<file path="config.mk">
export PLATFORM = asap7
export DESIGN_NAME = instruction_cache
export DESIGN_NICKNAME = d
export VERILOG_FILES = /design/src/rtl/instruction_cache.sv
export SDC_FILE = /design/constraint.sdc
export NUM_CORES = 1
export LEC_CHECK = 0
export ABC_AREA = 1
export BUFFER_PORTS_ARGS = -buffer_cell BUFx3_ASAP7_75t_R
export CORE_ASPECT_RATIO = 1.2
export CORE_MARGIN = 1
export CORE_UTILIZATION = 56
export CORNER = BC
export DETAILED_ROUTE_END_ITERATION = 6
export GPL_TIMING_DRIVEN = 1
export PLACE_DENSITY_LB_ADDON = 0.1
export SETUP_SLACK_MARGIN = 10.0
export SYNTH_ARGS = -nofsm -noshare
export SYNTH_HDL_FRONTEND = slang
export SYNTH_SLANG_ARGS = --single-unit
</file>
<file path="constraint.sdc">
# times in ps, capacitances in fF
create_clock -name CLK -period 290 [get_ports CLK]
set_input_delay 72.5 -clock CLK [delete_from_list [all_inputs] [get_ports CLK]]
set_output_delay 72.5 -clock CLK [all_outputs]
set_load 5 [all_outputs]
</file>
<file path="src/rtl/instruction_cache.sv">
// Direct-mapped read-only instruction cache: same-cycle hits, 128-bit block refill on miss.
// Define ICACHE_STATS_EN to add saturating HIT_COUNT / MISS_COUNT outputs.
module instruction_cache #(
    parameter int unsigned NUM_BLOCKS = 8,
    parameter int unsigned ADDR_BITS  = 10
) (
    input  logic                 CLK,
    input  logic                 RESET,
    input  logic [31:0]          ADDRESS,
    output logic [31:0]          INSTRUCTION,
    output logic                 BUSYWAIT,
    output logic [ADDR_BITS-5:0] MEM_ADDRESS,
    output logic                 MEM_READ,
    input  logic [127:0]         MEM_READDATA,
    input  logic                 MEM_BUSYWAIT
`ifdef ICACHE_STATS_EN
    ,
    output logic [15:0]          HIT_COUNT,
    output logic [15:0]          MISS_COUNT
`endif
);

    localparam int unsigned IDX_W = $clog2(NUM_BLOCKS);
    localparam int unsigned BLK_W = ADDR_BITS - 4;
    localparam int unsigned TAG_W = BLK_W - IDX_W;

    typedef enum logic [1:0] {S_IDLE, S_MEM_READ, S_UPDATE} state_t;

    state_t state, state_next;

    logic [TAG_W-1:0]      addr_tag;
    logic [IDX_W-1:0]      addr_idx;
    logic [1:0]            addr_off;
    logic                  unused_addr_bits;

    logic [NUM_BLOCKS-1:0] valid_q;
    logic [TAG_W-1:0]      tag_q  [NUM_BLOCKS];
    logic [127:0]          data_q [NUM_BLOCKS];
    logic [BLK_W-1:0]      miss_addr;
    logic [127:0]          fill_data;

    logic                  hit;
    logic                  start_fill;
    logic                  fill_done;
    logic                  mem_read_next;
    logic [BLK_W-1:0]      mem_addr_next;

    assign addr_tag         = ADDRESS[ADDR_BITS-1:4+IDX_W];
    assign addr_idx         = ADDRESS[4 +: IDX_W];
    assign addr_off         = ADDRESS[3:2];
    assign unused_addr_bits = ^{ADDRESS[31:ADDR_BITS], ADDRESS[1:0]};

    // Lookup path is purely combinational so a hit returns in the same cycle.
    assign hit         = valid_q[addr_idx] & (tag_q[addr_idx] == addr_tag);
    assign INSTRUCTION = data_q[addr_idx][{addr_off, 5'b00000} +: 32];
    assign BUSYWAIT    = (state != S_IDLE) | ~hit;

    assign start_fill = (state == S_IDLE) & ~hit;
    assign fill_done  = (state == S_MEM_READ) & ~MEM_BUSYWAIT;

    // Next state plus the values MEM_READ / MEM_ADDRESS take in that state.
    always_comb begin
        state_next    = state;
        mem_read_next = 1'b0;
        mem_addr_next = '0;
        case (state)
            S_IDLE: begin
                if (!hit) begin
                    state_next    = S_MEM_READ;
                    mem_read_next = 1'b1;
                    mem_addr_next = {addr_tag, addr_idx};
                end
            end
            S_MEM_READ: begin
                if (MEM_BUSYWAIT) begin
                    mem_read_next = 1'b1;
                    mem_addr_next = miss_addr;
                end else begin
                    state_next = S_UPDATE;
                end
            end
            S_UPDATE: state_next = S_IDLE;
            default:  state_next = S_IDLE;
        endcase
    end

    always_ff @(posedge CLK or negedge RESET) begin
        if (!RESET) begin
            state       <= S_IDLE;
            valid_q     <= '0;
            miss_addr   <= '0;
            MEM_READ    <= 1'b0;
            MEM_ADDRESS <= '0;
        end else begin
            state       <= state_next;
            MEM_READ    <= mem_read_next;
            MEM_ADDRESS <= mem_addr_next;
            if (start_fill) begin
                miss_addr <= {addr_tag, addr_idx};
            end
            if (state == S_UPDATE) begin
                valid_q[miss_addr[IDX_W-1:0]] <= 1'b1;
            end
        end
    end

    // Tag/data storage needs no reset; valid bits gate every use.
    always_ff @(posedge CLK) begin
        if (fill_done) begin
            fill_data <= MEM_READDATA;
        end
        if (state == S_UPDATE) begin
            data_q[miss_addr[IDX_W-1:0]] <= fill_data;
            tag_q[miss_addr[IDX_W-1:0]]  <= miss_addr[BLK_W-1:IDX_W];
        end
    end

`ifdef ICACHE_STATS_EN
    always_ff @(posedge CLK or negedge RESET) begin
        if (!RESET) begin
            HIT_COUNT  <= '0;
            MISS_COUNT <= '0;
        end else begin
            if ((state == S_IDLE) && hit && (HIT_COUNT != 16'hFFFF)) begin
                HIT_COUNT <= HIT_COUNT + 16'd1;
            end
            if (start_fill && (MISS_COUNT != 16'hFFFF)) begin
                MISS_COUNT <= MISS_COUNT + 16'd1;
            end
        end
    end
`else
    // No statistics hardware in this build.
`endif

endmodule

</file>
==> flow_metrics.tcl, run 1 <==
set metrics [dict create \
    chipHeight_um 43.44 \
    arrival_ps 276 \
    dr_wl_m4_um 1553 \
    cts_root_buffer "BUFx8" \
    drt_wl_total_um 18500 \
    worstRegToRegCells 8 \
    synth-xor-area-share_pct 0 \
    hold_class "in -> reg" \
    start_kind "input pin" \
    clockBufferDepth 3 \
    dr.pass1.iters 4 \
    holdCritStartpoint "MEM_READDATA[74]" \
    start_util_pct 56.23 \
    io_pins 203 \
    yosys_warnings 1 \
    crit_fanout 21 \
    grt_pass1_vias 47604 \
    min_period_over_period_pct 120.1 \
    synth_comb_area_leader "compound AO/OA/AOI/OAI gates" \
    setup_viol 33 \
    fill_cells 7517 \
    power_mw 28.43 \
    fin_ws_ps -58.19 \
    crit_type "in -> out" \
    cts_tree "built" \
    rrSetupSlack_ps 22 \
    drc 0 \
    whs_endpoint "fill_data[74]" \
    grt_util_all_layers_pct 13.59 \
    num_rows 153 \
    hpwl_um 12550 \
    synth-simple-area-share_pct 17.17 \
    syn_area_per_cell_um2 0.1299 \
    violations "setup timing" \
    hold_viol_final 0 \
    final_nets 6652 \
    cts_buffers 59 \
    whs_ps 6.389 \
    tns_ps -1736 \
    clk_latency_ps 88 \
    cts.htree.levels 2 \
    syn2layout_area_growth_pct 10.86 \
    p_leak_nw 553.2 \
    grt_overflow 0 \
    p_per_area_mw_per_mm2 32000 \
    gp_congestion 0.5760 \
    clock_sinks 1199 \
    hold_depth 3 \
    place_area_um2 843.8 \
    max_cap_violations 0 \
    vias_per_cell 7.915 \
    rsz0062_at_grt "true" \
    port_buffers 178 \
    diodes 0 \
    fp.dieW_um 36.54 \
    synth-seq-cells 1199 \
    worstReg2RegStart "state[0]" \
    clkTransAtPathRegs_ps 20 \
    grt_max_degree 73 \
    final_util_pct 62.33 \
    m2_length_um 7366 \
    wl_m3_um 9315 \
    end_kind "primary output" \
    relSlewSlack_pct 32.49 \
    drive_gt1_share_pct 30.97 \
    status "finished, violations left" \
    synth.yosys.seq_area_share_pct 43.87 \
    synth_fa_ha_area_share_pct 0 \
    fmax_ghz 2.872 \
    netlist_instances 6169 \
    tightest_slew_ps 216.0 \
    drt_iter0_markers 961 \
    synth_cell_types 24 \
    wl_per_cell_um 2.673 \
    core_area_mm2 0.001425 \
    design_area_um2 888.5 \
    netlist_area_um2 801.5 \
    timing.final.crit_period_ps 348.2 \
    fin_skew_ps 12.28 \
    cp.required_ps 218 \
    synth_compound_area_share_pct 32.41 \
    vias 54759 \
    postRouteAntennaNets 0 \
    die-area_mm2 0.001587 \
    final_max_slew_viol_count 0 \
    reg2reg_to "data_q[6][64]" \
    grt_pass1_wl_um 27500 \
    ir_drop_mv 9.791 \
]
==> layout by cell type, fill, tap and decap left out, types with 7 or more instances in the layout <==
cell	count
BUFx2	68
AOI21x1	311
BUFx4	7
NAND2x1	981
OA21x2	1002
AND3x1	132
NAND2x2	39
AO21x1	944
BUFx6f	168
NOR2x1	289
TIEHIx1	23
BUFx16f	58
BUFx3	428
BUFx4f	37
INVx3	12
AND2x2	121
BUFx12	9
DFFASRHQNx1	23
DFFHQNx1	1176
BUFx24	8
BUFx12f	47
OAI21x1	324
INVx1	301
==> layout make-up <==
type	count	area, um2	share of cell area [%]
multi-input combinational	4155	399.6	44.97
clock inverter	12	1.283	0.1444
tie	23	1.006	0.1132
tap	383	11.17	1.257
timing repair buffer	743	85.54	9.628
sequential	1199	351.6	39.58
inverter	308	13.89	1.564
clock buffer	95	24.38	2.744
==> metrics by stage <==
| step | setup slack, ps | cells |
|---|---|---|
| 2_1_floorplan | -11.50 | 6191 |
| 3_3_place_gp | -59.04 | 6701 |
| 3_5_place_dp | -57.87 | 6701 |
| 4_1_cts | -49.30 | 6898 |
| 5_1_grt | -61.73 | 6918 |
| 6_report | -58.19 | 6918 |
==> worst max path at each step <==
stage | end | slack, ps | cells after the start | start
final | INSTRUCTION[25] | -58 | 12 | ADDRESS[4]
after global routing | INSTRUCTION[21] | -62 | 13 | ADDRESS[4]
after CTS | INSTRUCTION[11] | -49 | 12 | ADDRESS[4]
after detailed placement | INSTRUCTION[2] | -58 | 11 | ADDRESS[4]
after global placement | INSTRUCTION[2] | -59 | 11 | ADDRESS[4]
after floorplan | INSTRUCTION[10] | -11 | 12 | ADDRESS[5]
==> registers in the layout (all words and copies together), names as in the netlist <==
signal / count
MEM_ADDRESS: 6
MEM_READ: 1
data_q: 1024
fill_data: 128
miss_addr: 6
state: 2
tag_q: 24
valid_q: 8
==> per-layer routing <==
layer / track usage, % / share of wire, % / vias up
M1: - / - / 21087
M2: 33.52 / 40 / 30828
M3: 28.97 / 50 / 2650
M4: 1.920 / 8.4 / 194
M5: 1.438 / 1.4 / 0
M6: 0 / 0 / 0
M7: 0 / 0 / -
==> cells in the mapped netlist, drive strengths merged <==
| cell | instances | area (um2) |
|---|---|---|
| AND2 | 121 | 10.59 |
| AND3 | 132 | 11.55 |
| AO21 | 944 | 82.58 |
| AOI21 | 311 | 36.28 |
| AOI211 | 5 | 0.8748 |
| BUF | 506 | 38.81 |
| DFFASRHQN | 23 | 8.719 |
| DFFHQN | 1176 | 342.9 |
| INV | 308 | 13.56 |
| NAND2 | 1020 | 89.46 |
| NAND3 | 1 | 0.1604 |
| NOR2 | 290 | 25.37 |
| OA21 | 1002 | 102.3 |
| OAI21 | 324 | 37.79 |
| OR4 | 5 | 0.5103 |
| TIEHI | 1 | 0.04374 |
==> report_power, final <==
part           leakage (nW)  total, mW  internal, mW  switching, mW
combinational           358       10.2          5.56           4.64
clock                  24.7       4.59          2.38           2.21
sequential              171       13.6          11.6           2.00
==> critical path, cell delays in order <==
cell and delay [ps]:
BUFx16f 12, BUFx6f 16, INVx11 7, BUFx12f 19
BUFx12f 18, AO21x1 20, AO21x1 16, AO21x1 16
AOI21x1 10, OAI21x1 11, NAND2x2 13, BUFx6f 15
==> cell families (layout without fill, tap and decap cells) <==
family | after synthesis | after routing
other | 1 | 23
flip-flops | 1199 | 1199
buffers and inverters | 814 | 1158
AO/OA/AOI/OAI | 2586 | 2586
AND/OR/NAND/NOR | 1569 | 1569
==> what timing repair did <==
item,4_1_cts,5_1_grt
endpoints found under the setup margin,33,33
gates cloned,16,6
hold buffers,58,1
gates resized for setup,120,38
pin swaps,44,40
setup buffers,16,14
endpoints found under the hold margin,83,1
Note: power is estimated with default switching activity, not from simulation.
==> run 2, diff against run 1 <==
--- a/config.mk
+++ b/config.mk
@@ -6,7 +6,7 @@
 export NUM_CORES = 1
 export LEC_CHECK = 0
 export ABC_AREA = 1
-export BUFFER_PORTS_ARGS = -buffer_cell BUFx3_ASAP7_75t_R
+export BUFFER_PORTS_ARGS = -buffer_cell BUFx4_ASAP7_75t_R
 export CORE_ASPECT_RATIO = 1.2
 export CORE_MARGIN = 1
 export CORE_UTILIZATION = 56
@@ -14,7 +14,6 @@
 export DETAILED_ROUTE_END_ITERATION = 6
 export GPL_TIMING_DRIVEN = 1
 export PLACE_DENSITY_LB_ADDON = 0.1
-export SETUP_SLACK_MARGIN = 10.0
 export SYNTH_ARGS = -nofsm -noshare
 export SYNTH_HDL_FRONTEND = slang
 export SYNTH_SLANG_ARGS = --single-unit
==> run 2 against run 1 <==
  * The flow still finishes with violations (setup timing)
  * Routed wire length about the same
  * Hold slack improved by 2.6 ps
  * Sequential share of layout area decreased by 0.13 points
  * Via count increased by 0.14%
  * Die area unchanged
  * Worst setup slack got worse by 3.5 ps
  * Clock skew decreased by 3.5 ps
  * Clock-buffer cell count increased by 3
  * Power increased by 0.84%
  * Final cell count decreased by 0.40%
  * Critical endpoint is now INSTRUCTION[21]
  * Largest cell class unchanged
==> flow_metrics.tcl, run 2 (synthesized netlist as in run 1, its figures left out) <==
set metrics [dict create \
    status "finished, violations left" \
    violations "setup timing" \
    timing.final.crit_period_ps 351.7 \
    grt_overflow 0 \
    cts_tree "built" \
    diodes 0 \
    start_util_pct 56.23 \
    chipHeight_um 43.44 \
    wl_per_cell_um 2.685 \
    final_nets 6620 \
    rrSetupSlack_ps 25 \
    postRouteAntennaNets 0 \
    relSlewSlack_pct 57.17 \
    final_util_pct 62.54 \
    rsz0062_at_grt "true" \
    fin_skew_ps 8.755 \
    fin_ws_ps -61.68 \
    cts.htree.levels 2 \
    clk_latency_ps 86 \
    layout_common_cells "1176 x DFFHQNx1, 1002 x OA21x2, 980 x NAND2x1, 944 x AO21x1, 324 x OAI21x1" \
    reg2reg_to "data_q[0][50]" \
    slowest_delay_ps 24 \
    fill_cells 7443 \
    grt_util_all_layers_pct 13.62 \
    fp.dieW_um 36.54 \
    end_kind "primary output" \
    ir_drop_mv 9.832 \
    p_leak_nw 557.8 \
    place_area_um2 845.3 \
    drc 0 \
    port_buffers 178 \
    cts_buffers 59 \
    largest_reg_flops 1024 \
    grt_pass1_wl_um 27620 \
    syn2layout_area_growth_pct 11.24 \
    clock_sinks 1199 \
    whs_endpoint "MEM_ADDRESS[5]" \
    hpwl_um 12630 \
    critical-path-top-delay-family "buffers and inverters" \
    arrival_ps 279 \
    start_kind "input pin" \
    final_max_slew_viol_count 0 \
    cts_root_buffer "BUFx8" \
    pre_cts_ws_ps -66.21 \
    num_rows 153 \
    max_cap_violations 0 \
    worstReg2RegStart "state[0]" \
    layout_commonest_cell "DFFHQNx1" \
    dr.pass1.iters 5 \
    vias_per_cell 7.959 \
    p_per_area_mw_per_mm2 32160 \
    clockBufferDepth 3 \
    tightest_slew_ps 137.1 \
    grt_max_degree 50 \
    holdCritStartpoint "ADDRESS[9]" \
    cp_cell_sequence "BUFx16f > BUFx12f > INVx11 > BUFx12f > BUFx4f > AO21x1 > OAI21x1 > OAI21x1 > AOI21x1 > OAI21x1 > NAND2x2 > BUFx4" \
    crit_fanout 15 \
    core_area_mm2 0.001425 \
    die-area_mm2 0.001587 \
    slowest_stage "OAI21x1" \
    hold_viol_final 0 \
    clkTransAtPathRegs_ps 15 \
    hold_class "in -> reg" \
    drt_wl_total_um 18500 \
    drt_iter0_markers 998 \
    critPathMostFrequentCell "OAI21x1" \
    min_period_over_period_pct 121.3 \
    design_area_um2 891.5 \
    path_buf_inv 6 \
    io_pins 203 \
    hold_depth 3 \
    cp-startpoint "ADDRESS[4]" \
    crit_type "in -> out" \
    worstRegToRegCells 7 \
    cp.required_ps 218 \
    fmax_ghz 2.843 \
    gp_congestion 0.5795 \
    setup_viol 33 \
    vias 54838 \
    grt_pass1_vias 48053 \
    drive_gt1_share_pct 30.69 \
]
## run 2: layer usage
metal  routed length (um)  part of all wire [%]  global-route usage [%]
M6                      0                     0                       0
M3                   9215                    50                   28.63
M7                      0                     0                       0
M4                   1588                   8.6                   2.176
M2                   7425                    40                   33.78
M5                    271                   1.5                   1.503
## run 2: stage by stage
stage | total power [mW] | std cells | hold slack, ps | TNS (ps)
2_1_floorplan | 22.59 | 6191 | 36.03 | -340.6
3_3_place_gp | 23.81 | 6703 | 37.20 | -2275
3_5_place_dp | 23.89 | 6703 | 37.79 | -2317
4_1_cts | 28.67 | 6876 | 0.6686 | -1597
5_1_grt | 29.46 | 6890 | 1.932 | -2022
6_report | 28.67 | 6890 | 8.994 | -1847
## run 2: tightest hold or removal path, stage by stage
cell and delay, ps:
BUFx4 16, NAND2x1 10, NAND2x1 6
## run 2: repair_timing
item / CTS / global route
hold buffers: 4 / 0
gates resized for setup: 180 / 43
pin swaps: 41 / 46
hold endpoints to repair: 24 / 0
cloned: 22 / 5
setup endpoints to repair: 33 / 33
setup buffers: 36 / 9
## run 2: worst max path at each step
stage / depth (start not counted) / slack, ps / end
after CTS: 12 / -56 / INSTRUCTION[29]
after floorplan: 12 / -11 / INSTRUCTION[10]
final: 12 / -62 / INSTRUCTION[21]
after global placement: 11 / -66 / INSTRUCTION[13]
after global routing: 12 / -66 / INSTRUCTION[21]
after detailed placement: 12 / -66 / INSTRUCTION[16]
## run 2: layout make-up
type	instances	area [um2]	share of cell area (%)
multi-input combinational	4155	399.6	44.83
inverter	308	13.92	1.562
sequential	1199	351.6	39.44
tie	23	1.006	0.1128
timing repair buffer	708	86.43	9.695
timing repair inverter	3	0.3645	0.04089
clock buffer	98	26.17	2.936
clock inverter	13	1.181	0.1325
tap	383	11.17	1.253
## run 2: report_power, final
part / total, mW / switching, mW / internal, mW
combinational: 10.2 / 4.64 / 5.57
sequential: 13.6 / 2.00 / 11.6
clock: 4.82 / 2.24 / 2.57
total: 28.7 / 8.89 / 19.8
==> run 3, diff against run 2 <==
--- a/config.mk
+++ b/config.mk
@@ -5,7 +5,6 @@
 export SDC_FILE = /design/constraint.sdc
 export NUM_CORES = 1
 export LEC_CHECK = 0
-export ABC_AREA = 1
 export BUFFER_PORTS_ARGS = -buffer_cell BUFx4_ASAP7_75t_R
 export CORE_ASPECT_RATIO = 1.2
 export CORE_MARGIN = 1
==> run 3 against run 2 <==
  * The flow still finishes with violations (setup timing)
  * Core utilization fell by 0.94 points
  * Worst setup slack worse by 10 ps
  * Clock power fell by 2%
  * Area after synthesis is 1.3% higher
  * Sequential power increased by 4%
  * Sequential cell count did not move
  * Sequential share of layout area increased by 0.094 points
  * Clock skew up 3.3 ps
  * Critical endpoint is now INSTRUCTION[10]
  * Largest cell class unchanged
==> flow_metrics.tcl, run 3 <==
set metrics [dict create \
    cts_root_buffer "BUFx8" \
    port_buffers 178 \
    final_nets 6650 \
    setup_viol 33 \
    multi_input_area_um2 390.9 \
    die-area_mm2 0.001607 \
    diodes 0 \
    drt_iter0_markers 1296 \
    crit_type "in -> out" \
    yosysMostFrequentCell "DFFHQNx1" \
    rrSetupSlack_ps 10 \
    synth-simple-area-share_pct 22.77 \
    io_pins 203 \
    synth.area.top_cells "DFFHQNx1 42%, AOI21x1 9.8%, NAND2x1 9.5%" \
    fp.dieW_um 36.77 \
    netlist_area_um2 812.3 \
    rsz0062_at_grt "true" \
    layout_commonest_cell "DFFHQNx1" \
    drt_wl_total_um 20060 \
    drive_gt1_share_pct 33.09 \
    hold_viol_final 0 \
    dr.pass1.iters 4 \
    fin_ws_ps -71.89 \
    hpwl_um 13340 \
    synth-seq-cells 1199 \
    start_kind "input pin" \
    crit_fanout 8 \
    synth_top_area_share_pct 42.22 \
    arrival_ps 289 \
    grt_pass1_vias 49302 \
    ys.flop_type "DFFHQNx1" \
    grt_pass1_wl_um 29330 \
    clk_latency_ps 88 \
    synth_common_cells "1176 x DFFHQNx1, 879 x NAND2x1, 683 x AOI21x1, 613 x BUFx2, 512 x INVx1" \
    relSlewSlack_pct 40.84 \
    timing.final.crit_period_ps 361.9 \
    vias_per_cell 8.159 \
    hold_class "in -> reg" \
    ir_drop_mv 10.17 \
    dp.cells 6622 \
    final_cells 6919 \
    fmax_ghz 2.763 \
    clockBufferDepth 3 \
    fin_skew_ps 12.04 \
    cts.htree.levels 2 \
    clkTransAtPathRegs_ps 25 \
    synth_comb_area_leader "compound AO/OA/AOI/OAI gates" \
    start_util_pct 56.26 \
    p_per_area_mw_per_mm2 30180 \
    core_area_mm2 0.001444 \
    chipHeight_um 43.72 \
    largest_reg_flops 1024 \
    final-seq-area_um2 351.6 \
    fill_cells 7499 \
    min_period_over_period_pct 124.8 \
    grt_overflow 0 \
    syn_area_per_cell_um2 0.1283 \
    slowest_delay_ps 23 \
    end_kind "primary output" \
    layout_common_cells "1176 x DFFHQNx1, 872 x NAND2x1, 683 x AOI21x1, 505 x INVx1, 488 x OA211x2" \
    netlist_instances 6330 \
    cts_tree "built" \
    final_max_slew_viol_count 0 \
    num_rows 154 \
    postRouteAntennaNets 0 \
    grt_max_degree 73 \
    synth_fa_ha_area_share_pct 0 \
    whs_ps 10.18 \
    critPathMostFrequentCell "BUFx6f" \
    synth_area_leader_cell "DFFHQNx1" \
    async_reset_ff_share_pct 1.918 \
    max_cap_violations 0 \
    cp.required_ps 218 \
    vias 56452 \
    synth.yosys.seq_area_share_pct 43.29 \
    grt_util_all_layers_pct 14.61 \
    synth_cell_types 32 \
    design_area_um2 889.4 \
    gp_congestion 0.5855 \
    clock_sinks 1199 \
    slowest_stage "OA211x2" \
    p_leak_nw 590.6 \
    status "finished, violations left" \
    cts_buffers 59 \
    syn2layout_area_growth_pct 9.494 \
    wl_per_cell_um 2.899 \
    final_util_pct 61.60 \
    violations "setup timing" \
    yosys_warnings 1 \
    synth_compound_area_share_pct 25.12 \
    drc 0 \
    place_area_um2 838.5 \
    synth-xor-area-share_pct 0.03949 \
    cp_cell_sequence "BUFx16f > BUFx12f > BUFx6f > BUFx4 > OA211x2 > OR3x1 > AND3x1 > AO21x2 > OA21x2 > BUFx6f" \
    tightest_slew_ps 189.3 \
]
[run 3: cell families after synthesis]
| kind of cell | count (synthesis) |
|---|---|
| xor+xnor | 2 |
| simple gates | 2111 |
| compound gates | 1849 |
| flops | 1199 |
| buf+inv | 1168 |
| other cells | 1 |
[run 3: where the power goes]
group | internal, mW | total [mW] | switching (mW)
Combinational | 4.27 | 7.94 | 3.67
Clock | 2.51 | 4.74 | 2.23
Sequential | 11.4 | 14.2 | 2.79
Total | 18.1 | 26.8 | 8.69
[run 3: worst paths after layout]
| kind | start | end | cells after the start |
|---|---|---|---|
| min in group asynchronous | RESET | MEM_READ | 3 |
| max | ADDRESS[4] | INSTRUCTION[10] | 10 |
| min | MEM_READDATA[78] | fill_data[78] | 3 |
| max reg2reg | state[0] | data_q[7][57] | 5 |
| min reg2reg | data_q[6][33] | data_q[6][33] | 1 |
| max in group asynchronous | RESET | valid_q[2] | 3 |
[run 3: metrics by stage]
step,worst slack (ps),power [mW],TNS [ps]
4_1_cts,-70.76,26.80,-1999
3_3_place_gp,-94.11,21.95,-2885
6_report,-71.89,26.84,-2146
2_1_floorplan,-19.07,20.95,-583.2
5_1_grt,-74.80,27.54,-2266
3_5_place_dp,-87.97,22.05,-2737
[run 3: timing repair]
action	in CTS	in global routing
pin swaps	43	25
endpoints found under the setup margin	33	33
cloned	16	7
hold buffers	132	0
resized for setup	151	40
endpoints found under the hold margin	153	0
setup buffers	31	4
[run 3: final cells by class]
type | count | share of cell area [%]
inverters | 514 | 2.588
clock buffers | 97 | 2.879
clock inverters | 10 | 0.1164
repair inverters | 1 | 0.009836
well taps | 386 | 1.266
repair buffers | 727 | 9.539
flip-flops and latches | 1199 | 39.54
tie cells | 23 | 0.1131
multi-input cells | 3962 | 43.95
[run 3: per-layer routing]
layer / vias to the layer above / track usage [%] / wire (um)
M4: 251 / 2.501 / 1904
M6: 0 / 0 / 4
M1: 21288 / - / -
M3: 3172 / 31.77 / 10240
M7: - / 0 / 0
M5: 4 / 1.618 / 316
M2: 31737 / 34.77 / 7587
[run 3: worst max-delay path, delay by kind of cell]
kind / cells / cell delay (ps)
AO/OA/AOI/OAI: 3 / 69
buffers and inverters: 5 / 90
AND/OR/NAND/NOR: 2 / 35
